### config.mk
export PLATFORM = asap7
export DESIGN_NAME = idli_urx_m
export DESIGN_NICKNAME = d
export VERILOG_FILES = /design/src/rtl/idli_pkg.sv /design/src/rtl/idli_urx_m.sv
export SDC_FILE = /design/constraint.sdc
export NUM_CORES = 1
export LEC_CHECK = 0
export ABC_AREA = 1
export BUFFER_PORTS_ARGS = -buffer_cell BUFx2_ASAP7_75t_R
export CAP_MARGIN = 15
export CORE_MARGIN = 1
export CORE_UTILIZATION = 40
export CORNER = TC
export DETAILED_ROUTE_END_ITERATION = 8
export PLACE_DENSITY_LB_ADDON = 0.2
export SYNTH_ARGS = -nofsm -noshare
export SYNTH_HDL_FRONTEND = slang
export SYNTH_SLANG_ARGS = --single-unit
export TNS_END_PERCENT = 5
### constraint.sdc
# times in ps, capacitances in fF
create_clock -name i_urx_gck -period 305 [get_ports i_urx_gck]
set_input_delay 61 -clock i_urx_gck [delete_from_list [all_inputs] [get_ports i_urx_gck]]
set_output_delay 61 -clock i_urx_gck [all_outputs]
set_load 1 [all_outputs]
### src/rtl/idli_pkg.sv
// -----------------------------------------------------------------------------
// idli_pkg -- shared types for the idli core.
//   ctr_t       : 2-bit core sync counter (value 3 = last GCK of a period)
//   slice_t     : 4-bit datapath nibble
//   urx_state_t : UART receiver framer states
// No ports (package).
// -----------------------------------------------------------------------------
package idli_pkg;

    typedef logic [1:0] ctr_t;
    typedef logic [3:0] slice_t;

    typedef enum logic [1:0] {
        IDLE = 2'd0,
        DATA = 2'd1,
        STOP = 2'd2
    } urx_state_t;

    localparam ctr_t CTR_LAST = 2'd3;

endpackage

### src/rtl/idli_urx_m.sv
// -----------------------------------------------------------------------------
// idli_urx_m -- serial UART receiver delivering 16-bit words as nibbles.
// Frames are start(0), 8 data bits LSB first, stop(1), one bit per GCK.
// Two good bytes form a word (first byte low). A completed word goes into a
// one-entry buffer and is presented for whole 4-GCK periods, one nibble per
// counter value.
//
// Ports:
//   i_urx_gck  : core clock
//   i_urx_rst  : synchronous active-high reset
//   i_urx_ctr  : core sync counter, 3 = last GCK of the period
//   i_urx_data : serial RX line, idle high
//   o_urx_data : buffer nibble selected by i_urx_ctr
//   o_urx_vld  : word presented this period
//   i_urx_acp  : consumer accept, sampled only when i_urx_ctr == 3
//   o_urx_err  : sticky framing/overrun flag (only with IDLI_URX_ERR_EN)
//
// Build option: define IDLI_URX_ERR_EN to add o_urx_err.
// -----------------------------------------------------------------------------
module idli_urx_m
    import idli_pkg::*;
(
    input  logic   i_urx_gck,
    input  logic   i_urx_rst,
    input  ctr_t   i_urx_ctr,
    input  logic   i_urx_data,
    output slice_t o_urx_data,
    output logic   o_urx_vld,
    input  logic   i_urx_acp
`ifdef IDLI_URX_ERR_EN
    ,
    output logic   o_urx_err
`endif
);

    urx_state_t  state_q;
    logic [2:0]  bit_cnt_q;
    logic [7:0]  shift_q;
    logic [7:0]  lo_byte_q;
    logic        byte_cnt_q;
    logic [15:0] buf_q;
    logic        full_q;
    logic        full_d;
    logic        pres_q;

    logic        byte_ok;
    logic        frame_err;
    logic        word_done;
    logic        accept;
    logic        load;

    always_comb begin
        byte_ok   = (state_q == STOP) &  i_urx_data;
        frame_err = (state_q == STOP) & ~i_urx_data;
        word_done = byte_ok & byte_cnt_q;
        accept    = (i_urx_ctr == CTR_LAST) & pres_q & i_urx_acp;
        // An accept on the same edge frees the slot for the incoming word.
        load      = word_done & (~full_q | accept);
        full_d    = full_q;
        if (load) begin
            full_d = 1'b1;
        end else if (accept) begin
            full_d = 1'b0;
        end
    end

    // Framer FSM plus buffer/presentation control.
    always_ff @(posedge i_urx_gck) begin
        if (i_urx_rst) begin
            state_q    <= IDLE;
            byte_cnt_q <= 1'b0;
            full_q     <= 1'b0;
            pres_q     <= 1'b0;
        end else begin
            case (state_q)
                IDLE:    if (!i_urx_data) state_q <= DATA;
                DATA:    if (bit_cnt_q == 3'd7) state_q <= STOP;
                STOP:    state_q <= IDLE;
                default: state_q <= IDLE;
            endcase

            // A bad stop bit also discards a pending low byte.
            if (frame_err) begin
                byte_cnt_q <= 1'b0;
            end else if (byte_ok) begin
                byte_cnt_q <= ~byte_cnt_q;
            end

            full_q <= full_d;
            // Presentation only changes at period boundaries.
            if (i_urx_ctr == CTR_LAST) begin
                pres_q <= full_d;
            end
        end
    end

    // Datapath registers carry no reset; their contents are qualified by
    // the control state above.
    always_ff @(posedge i_urx_gck) begin
        if (state_q == IDLE) begin
            bit_cnt_q <= '0;
        end else if (state_q == DATA) begin
            bit_cnt_q <= bit_cnt_q + 3'd1;
        end
        if (state_q == DATA) begin
            shift_q <= {i_urx_data, shift_q[7:1]};
        end
        if (byte_ok && !byte_cnt_q) begin
            lo_byte_q <= shift_q;
        end
        if (load) begin
            buf_q <= {shift_q, lo_byte_q};
        end
    end

    assign o_urx_data = buf_q[{i_urx_ctr, 2'b00} +: 4];
    assign o_urx_vld  = pres_q;

`ifdef IDLI_URX_ERR_EN
    logic overrun;
    logic err_q;

    assign overrun = word_done & full_q & ~accept;

    always_ff @(posedge i_urx_gck) begin
        if (i_urx_rst) begin
            err_q <= 1'b0;
        end else if (frame_err | overrun) begin
            err_q <= 1'b1;
        end
    end

    assign o_urx_err = err_q;
`endif

endmodule

==> results of run 1 <==
-- synth_stat cells --
cell type | number | share of area [%]
AND3x1 | 1 | 0.28
AND4x1 | 1 | 0.33
AO21x1 | 26 | 7.4
AOI21x1 | 4 | 1.5
BUFx12f | 1 | 0.85
BUFx16f | 1 | 1.0
BUFx2 | 1 | 0.24
BUFx3 | 3 | 0.85
BUFx4f | 1 | 0.38
BUFx6f | 2 | 0.94
DFFHQNx1 | 40 | 38
INVx1 | 42 | 5.9
INVx2 | 3 | 0.57
NAND2x1 | 23 | 6.5
NAND2x2 | 11 | 5.2
NAND3x1 | 6 | 3.1
NAND3x2 | 12 | 11
NOR2x1 | 15 | 4.2
NOR2x2 | 2 | 0.94
OA21x2 | 2 | 0.66
OAI21x1 | 26 | 9.8
OR3x1 | 1 | 0.28
-- where the power goes --
part | leakage, nW | total, mW | internal, mW | switching [mW]
sequential | 8.79 | 0.185 | 0.176 | 0.00916
clock | 0.793 | 0.0853 | 0.0350 | 0.0503
combinational | 19.2 | 0.0537 | 0.0202 | 0.0335
-- state kept, by name, indices dropped and copies added (netlist names) --
name	cells
state_q	2
full_q	1
lo_byte_q	8
bit_cnt_q	3
byte_cnt_q	1
o_urx_vld	1
shift_q	8
buf_q	16
-- cells by family (layout without fill, tap and decap cells) --
| group | after synthesis | count (layout) |
|---|---|---|
| flip-flops | 40 | 40 |
| AND/OR/NAND/NOR | 72 | 72 |
| AO/OA/AOI/OAI | 58 | 58 |
| buffers and inverters | 54 | 67 |
-- area by class of cell --
class / instances / area, µm² / share of cell area (%)
clock inverter: 1 / 0.0729 / 0.218
tap: 64 / 1.87 / 5.59
inverter: 45 / 2.01 / 6.03
timing repair buffer: 14 / 1.20 / 3.58
clock buffer: 7 / 0.642 / 1.92
multi-input combinational: 130 / 15.9 / 47.7
sequential: 40 / 11.7 / 34.9
-- worst paths after layout --
| path | from | endpoint | slack (ps) | depth (start not counted) |
|---|---|---|---|---|
| setup reg to reg | state_q[1] | buf_q[1] | 57 | 6 |
| setup / recovery | i_urx_ctr[0] | o_urx_data[1] | 37 | 6 |
| hold reg to reg | lo_byte_q[7] | lo_byte_q[7] | 50 | 1 |
| hold / removal | i_urx_rst | state_q[0] | 16 | 2 |
-- metal layers --
| layer | track usage (%) | share of wire, % | vias up |
|---|---|---|---|
| M1 | - | - | 709 |
| M2 | 11.6 | 46 | 826 |
| M3 | 8.32 | 46 | 26 |
| M4 | 1.75 | 5.0 | 11 |
| M5 | 1.44 | 2.1 | 0 |
| M6 | 0 | 0 | 0 |
| M7 | 0 | 0 | - |
-- through the flow --
stage	cell area (µm²)	worst slack [ps]
5_1_grt	33.4	28.3
3_3_place_gp	32.7	38.1
4_1_cts	33.4	36.0
2_1_floorplan	30.9	69.8
6_report	33.4	37.1
3_5_place_dp	32.7	36.1
-- placed cells by master, fill, tap and decap left out, drive strengths merged --
cell    instances
NAND3          18
NAND2          34
AND4            1
OAI21          26
DFFHQN         40
OA21            2
BUF            21
AO21           26
OR3             1
AOI21           4
INV            46
AND3            1
NOR2           17
-- worst max-delay path, stage by stage --
cell and delay, ps:
BUFx2 29, INVx1 32, AO21x1 30, AO21x1 23, NAND2x1 10, BUFx2 19
==> run metrics, run 1 <==
Slew HR 69.5%; Nets 242; synthesis-to-finish area growth 7.92%; post-DP HPWL 297 µm; period utilization 87.8%; insertion delay to the later sink of the worst-skew pair 54 ps; Chip Width 10.8 µm; count of cells resized by post-cts repair 0; Reg clk slew, reported paths 37 ps; CTS tree done; initial core utilization 40.9%; Port Buffers 10; Final Util 44.2%; RSZ-0062 raised after global routing no; Worst Skew just under 6 ps; number of max-cap violations 0; DR WL/cell 1.27 µm; synthesized area per cell ~0.14 µm²; grt ovf 0; Post-Synthesis Cell Area 30.9 µm²; worst slew pin tran about 100 ps; Synth Warn # 1; worst vdd ir ~2300 µV; pin count of the biggest net entering global routing 18; Fin. Hold Viols 0; final hold slack 15.7 ps; final setup violation count 0; XOR/XNOR share of the synthesized area 0%; die area 117 µm²; DR pass1 iterations 2; achievable frequency approximately 3700 MHz; maximum clock path buffer count 2; CP Launch Type input pin; largest family of logic cells by synthesized area simple AND/OR/NAND/NOR gates; sequential area share after synthesis a little under two fifths; DR vias approximately 1,600; Syn Nets 230; wl on M2 176 µm; complex-gate fraction of the synthesized area just under 20%; clock sink total 40; final wirelength 381 µm; worst-path maximum fanout 10; setup_tns 0 ps; Die Ht 10.8 µm; critical path class input pin to primary output; Leak 28.8 nW; synth unique cells 22; diode count 0; num ports 11; CP Capture Type primary output; Rows 32; remaining antenna violation count after routing 0; CORE AREA 75.6 µm²; layout cell share with drive strength beyond 1 21.9%; min cycle time layout 268 ps; PwrDens ~9700 mW/mm²; first-pass GRT wire length a little under 700 µm; Inst Count DP ~290; max-slew violations 0; Mapped Cells 224; CP Data Required Time 244 ps; vias per std cell ~5.2; vias in the first global route 1,523; worst hold path class input pin to flop; Post-Layout Cell Count roughly 300; DR WL M3 around 180 µm; Arrival @ worst endpoint ~210 ps; # DRC 0; CTS H-tree depth 2; Adder-Cell Fraction of Synth Area 0%; CTS buffer count 5; Hold-fix buffers, CTS 0; WL M4 19 µm; root buffer selected by CTS BUFx2; Initial DRC Count 29; status completed; setup bufs post-CTS 0; Tot GR Track Use 4.70%; fill cell count about 380; Tot Pwr around 320 µW; #FFs+latches synth 40; placer congestion estimate around 0.52; simple-gate share of the synthesized area 32.2%
Note: power is estimated with default switching activity, not from simulation.
==> run 2, diff against run 1 <==
==> constraint.sdc (replaced) <==
# times in ps, capacitances in fF
create_clock -name i_urx_gck -period 290 [get_ports i_urx_gck]
set_input_delay 58 -clock i_urx_gck [delete_from_list [all_inputs] [get_ports i_urx_gck]]
set_output_delay 58 -clock i_urx_gck [all_outputs]
set_load 1 [all_outputs]
==> run metrics, run 2 (synthesis gave the netlist of run 1 again) <==
status completed (unchanged); root buffer selected by CTS BUFx2 (unchanged); RSZ-0062 raised after global routing no (unchanged); remaining antenna violation count after routing 0 (unchanged); Seq pwr share 57.5% (was 57.1%); worst r2r src state_q[1] (unchanged); clock share of power 25.4% (was 26.3%); Arrival @ worst endpoint 196 ps (was 207 ps); most common cell after layout, fill and taps aside INVx1 (unchanged); # DRC 0 (unchanged); Largest Register buf_q (unchanged); diode count 0 (unchanged); final worst setup slack 36.3 ps (was 37.1 ps); Tot Pwr 338 µW (was 324 µW); fill cell count 402 (was 383); setup_tns 0 ps (unchanged); DR vias 1,619 (was 1,572); Rows 32 (unchanged); CP Data Required Time 232 ps (was 244 ps); die area 117 µm² (unchanged); Sw Share 29.4% (was 28.7%); worst slew pin tran 99.2 ps (was 97.6 ps); PwrDens 10,100 mW/mm² (was 9710 mW/mm²); DR pass1 iterations 2 (unchanged); Chip Width 10.8 µm (unchanged); Hold-fix buffers, CTS 0 (unchanged); Inst Count DP 296 (was 293); num ports 11 (unchanged); placer congestion estimate 0.506 (was 0.515); CTS buffer count 5 (unchanged); Nets 245 (was 242); Tot GR Track Use 4.83% (was 4.70%); critical path class flop to primary output (was input pin to primary output); grt ovf 0 (unchanged); Logic pwr share 17.2% (was 16.6%); CORE AREA 75.6 µm² (unchanged); CTS tree done (unchanged); synthesis-to-finish area growth 8.62% (was 7.92%); vias per std cell 5.33 (was 5.22); CP Launch Type flop (was input pin); insertion delay to the later sink of the worst-skew pair 55 ps (was 54 ps); worst hold path class input pin to flop (unchanged); period utilization 87.5%; final wirelength 382 µm (was 381 µm); Fin. Hold Viols 0 (unchanged); post-DP HPWL 309 µm (was 297 µm); Leak 29.1 nW (was 28.8 nW); count of cells resized by post-cts repair 0 (unchanged); vias in the first global route 1,569 (was 1,523); number of max-cap violations 0 (unchanged); CP Capture Type primary output (unchanged); pin count of the biggest net entering global routing 18 (unchanged); min cycle time layout 254 ps; Reg clk slew, reported paths 39 ps (was 37 ps); worst-path maximum fanout 2 (was 10); achievable frequency 3940 MHz; Hold Crit Start i_urx_rst (unchanged); setup bufs post-CTS 0 (unchanged); DR WL/cell 1.26 µm (was 1.27 µm); Switch Pwr 99.4 µW (was 93.0 µW); Regs by FF count buf_q (16), lo_byte_q (8), shift_q (8) (unchanged); Worst Skew 6.40 ps (was 5.92 ps); pre-CTS WS 45.1 ps (was 36.1 ps); Power Internal 238 µW (was 231 µW); layout cell share with drive strength beyond 1 22.9% (was 21.9%); Slew HR 69.0% (was 69.5%); initial core utilization 40.9% (unchanged); most frequent cells in the layout INVx1 (42), DFFHQNx1 (40), AO21x1 (26), OAI21x1 (26), NAND2x1 (23) (unchanged); maximum clock path buffer count 2 (unchanged); max-slew violations 0 (unchanged); clock sink total 40 (unchanged); first-pass GRT wire length 701 µm (was 687 µm); max reg flops 16 (unchanged); Port Buffers 10 (unchanged); Post-Layout Cell Count 304 (was 301); Die Ht 10.8 µm (unchanged); CTS H-tree depth 2 (unchanged); Initial DRC Count 6 (was 29); Crit. Startpoint buf_q[15] (was i_urx_ctr[0]); worst vdd ir 2190 µV (was 2300 µV); final setup violation count 0 (unchanged)
-- run 2: cell types whose count changed in the layout (fill, tap and decap cells not counted) --
| cell | before | now |
|---|---|---|
| BUFx4f | 0 | 2 |
| BUFx10 | 1 | 0 |
| BUFx2 | 16 | 15 |
| BUFx3 | 2 | 5 |
-- run 2: final timing paths --
| check | endpoint | slack (ps) | cells after the start |
|---|---|---|---|
| max | o_urx_data[3] | 36 | 4 |
| min | state_q[0] | 12 | 2 |
| max reg2reg | buf_q[2] | 56 | 6 |
| min reg2reg | lo_byte_q[0] | 51 | 1 |
-- run 2: layout make-up --
type,instances,area [µm²],area share (%)
inverters,45,2.01,5.99
repair buffers,17,1.46,4.34
clock inverters,1,0.0729,0.217
well taps,64,1.87,5.55
clock buffers,7,0.598,1.78
flip-flops and latches,40,11.7,34.7
multi-input cells,130,15.9,47.4
-- run 2: stage by stage --
| step | hold WS, ps | utilization (%) | instance area [µm²] |
|---|---|---|---|
| floorplan | 50.3 | - | 30.9 |
| global placement | 51.8 | 43.6 | 32.9 |
| detailed placement | 52.2 | 43.6 | 32.9 |
| CTS | 10.8 | 44.5 | 33.6 |
| global route | 8.96 | 44.5 | 33.6 |
| finish | 11.6 | 44.5 | 33.6 |
-- run 2: metal layers --
metal	track usage, %	routed length, µm	vias to the layer above
M7	0	0	-
M6	0	0	0
M5	1.70	10	0
M4	1.89	20	11
M3	8.68	177	32
M2	11.5	173	860
M1	-	-	716
-- run 2: critical path: stages, from the launching register on --
cell,delay [ps]
DFFHQNx1,61
AO21x1,26
AO21x1,23
NAND2x1,12
BUFx2,19
-- run 2: power by group through the flow --
stage               registers, mW  logic, mW  clock network (mW)
global placement            0.202     0.0587                   0
detailed placement          0.202     0.0588                   0
finish                      0.194     0.0581              0.0857
CTS                         0.194     0.0592              0.0885
floorplan                   0.202     0.0498                   0
global route                0.195     0.0620              0.0927
==> run 3, diff against run 2 <==
--- a/config.mk
+++ b/config.mk
@@ -13,6 +13,7 @@
 export CORNER = TC
 export DETAILED_ROUTE_END_ITERATION = 8
 export PLACE_DENSITY_LB_ADDON = 0.2
+export REMOVE_ABC_BUFFERS = 1
 export SYNTH_ARGS = -nofsm -noshare
 export SYNTH_HDL_FRONTEND = slang
 export SYNTH_SLANG_ARGS = --single-unit
==> run metrics, run 3 (synthesis gave the netlist of run 1 again) <==
pre-CTS WS 45.1 ps (about the same); Regs by FF count buf_q (16), lo_byte_q (8), shift_q (8) (unchanged); CORE AREA 75.6 µm² (unchanged); initial core utilization 40.9% (unchanged); RSZ-0062 raised after global routing no (unchanged); clock sink total 40 (unchanged); Rows 32 (unchanged); critical path class flop to primary output (unchanged); Sequential Area 11.7 µm² (unchanged); first-pass GRT wire length 679 µm (was 701 µm); Inst Count DP 295 (was 296); remaining antenna violation count after routing 0 (unchanged); max-slew violations 0 (unchanged); pin count of the biggest net entering global routing 18 (unchanged); CP Launch Type flop (unchanged); crit-path cells AO21x1 -> AO21x1 -> NAND2x1 -> BUFx2 (unchanged); grt ovf 0 (unchanged); Hold Crit Start i_urx_rst (unchanged); final setup violation count 0 (unchanged); Post-Layout Cell Count 303 (was 304); Slew HR 68.7% (was 69.0%); most used cell, CP AO21x1 (unchanged); period utilization 87.7% (was 87.5%); number of max-cap violations 0 (unchanged); worst-path maximum fanout 2 (unchanged); Nets 244 (was 245); final worst setup slack 35.6 ps (was 36.3 ps); status completed (unchanged); worst hold path class input pin to flop (unchanged); CTS H-tree depth 2 (unchanged); DR WL M3 179 µm (was 177 µm); CP max-delay cell DFFHQNx1 (unchanged); Worst Skew 5.10 ps (was 6.40 ps); Largest Register buf_q (unchanged); Die Ht 10.8 µm (unchanged); DR vias 1,623 (was 1,619); post-DP HPWL 301 µm (was 309 µm); root buffer selected by CTS BUFx2 (unchanged); vias per std cell 5.36 (was 5.33); Leak 29.7 nW (was 29.1 nW); Multi-input gate area 15.9 µm² (unchanged); max reg flops 16 (unchanged); Reg clk slew, reported paths 38 ps (was 39 ps); Initial DRC Count 28 (was 6); CP Data Required Time 232 ps (about the same); setup bufs post-CTS 0 (unchanged); slowest cell delay on critical path 62 ps (was 61 ps); PwrDens 10,900 mW/mm² (was 10,100 mW/mm²); wl on M2 169 µm (was 173 µm); diode count 0 (unchanged); final hold slack 13.5 ps (was 11.6 ps); placer congestion estimate 0.499 (was 0.506); final wirelength 380 µm (was 382 µm); num ports 11 (unchanged); Tot Pwr 368 µW (was 338 µW); Crit. Startpoint buf_q[15] (unchanged); CP Capture Type primary output (unchanged); # DRC 0 (unchanged); most common cell after layout, fill and taps aside INVx1 (unchanged); worst r2r src state_q[1] (unchanged); CTS tree done (unchanged); Tot GR Track Use 4.64% (was 4.83%); synthesis-to-finish area growth 9.57% (was 8.62%); layout cell share with drive strength beyond 1 22.6% (was 22.9%); achievable frequency 3930 MHz (was 3940 MHz); insertion delay to the later sink of the worst-skew pair 54 ps (was 55 ps); DR pass1 iterations 2 (unchanged); die area 117 µm² (unchanged); worst slew pin tran 100 ps (was 99.2 ps); WL M4 17 µm (was 20 µm); most frequent cells in the layout INVx1 (42), DFFHQNx1 (40), AO21x1 (26), OAI21x1 (26), NAND2x1 (23) (unchanged); worst vdd ir 2800 µV (was 2190 µV); Port Buffers 10 (unchanged); Arrival @ worst endpoint 196 ps (about the same); Hold-fix buffers, CTS 0 (unchanged); maximum clock path buffer count 2 (unchanged); count of cells resized by post-cts repair 0 (unchanged); setup_tns 0 ps (unchanged); fill cell count 367 (was 402); vias in the first global route 1,610 (was 1,569); CTS buffer count 5 (unchanged); min cycle time layout 254 ps (about the same); Fin. Hold Viols 0 (unchanged); Chip Width 10.8 µm (unchanged); DR WL/cell 1.25 µm (was 1.26 µm)
[run 3: changes by cell type in the layout (fill, tap and decap cells not counted), sizes merged]
| cell | change |
|---|---|
| INV | -1 |
[run 3: per-layer routing]
layer	share of wire (%)	GRT usage, %
M3	47	8.87
M2	44	10.3
M7	0	0
M4	4.5	1.75
M5	3.4	1.74
M6	0	0
[run 3: worst paths after layout]
check | slack, ps | depth (start not counted) | end
worst min register to register | 50 | 1 | lo_byte_q[2]
worst max-delay path | 36 | 4 | o_urx_data[3]
worst max register to register | 63 | 6 | o_urx_vld
worst min-delay path | 13 | 2 | state_q[0]
[run 3: area by class of cell]
class                   instances  area share [%]
flip-flops and latches         40            34.4
multi-input cells             130            47.0
repair buffers                 16            4.22
inverters                      45            5.94
clock buffers                   8            2.92
well taps                      64            5.51
[run 3: stage by stage]
stage | util (%) | area, µm²
final | 44.8 | 33.9
after CTS | 44.8 | 33.9
after global routing | 44.8 | 33.9
after global placement | 43.5 | 32.9
after detailed placement | 43.5 | 32.9
after floorplan | - | 29.6
[run 3: worst max-delay path, delay by kind of cell, from the launching register on]
kind / cells / cell delay, ps
flip-flops: 1 / 62
AO/OA/AOI/OAI: 2 / 49
buffers and inverters: 1 / 19
AND/OR/NAND/NOR: 1 / 12
[run 3: report_power, final]
part	switching [mW]	internal [mW]	total [mW]
clock network	0.0546	0.0613	0.116
logic	0.0359	0.0220	0.0578
registers	0.00912	0.185	0.194
total	0.0996	0.268	0.368
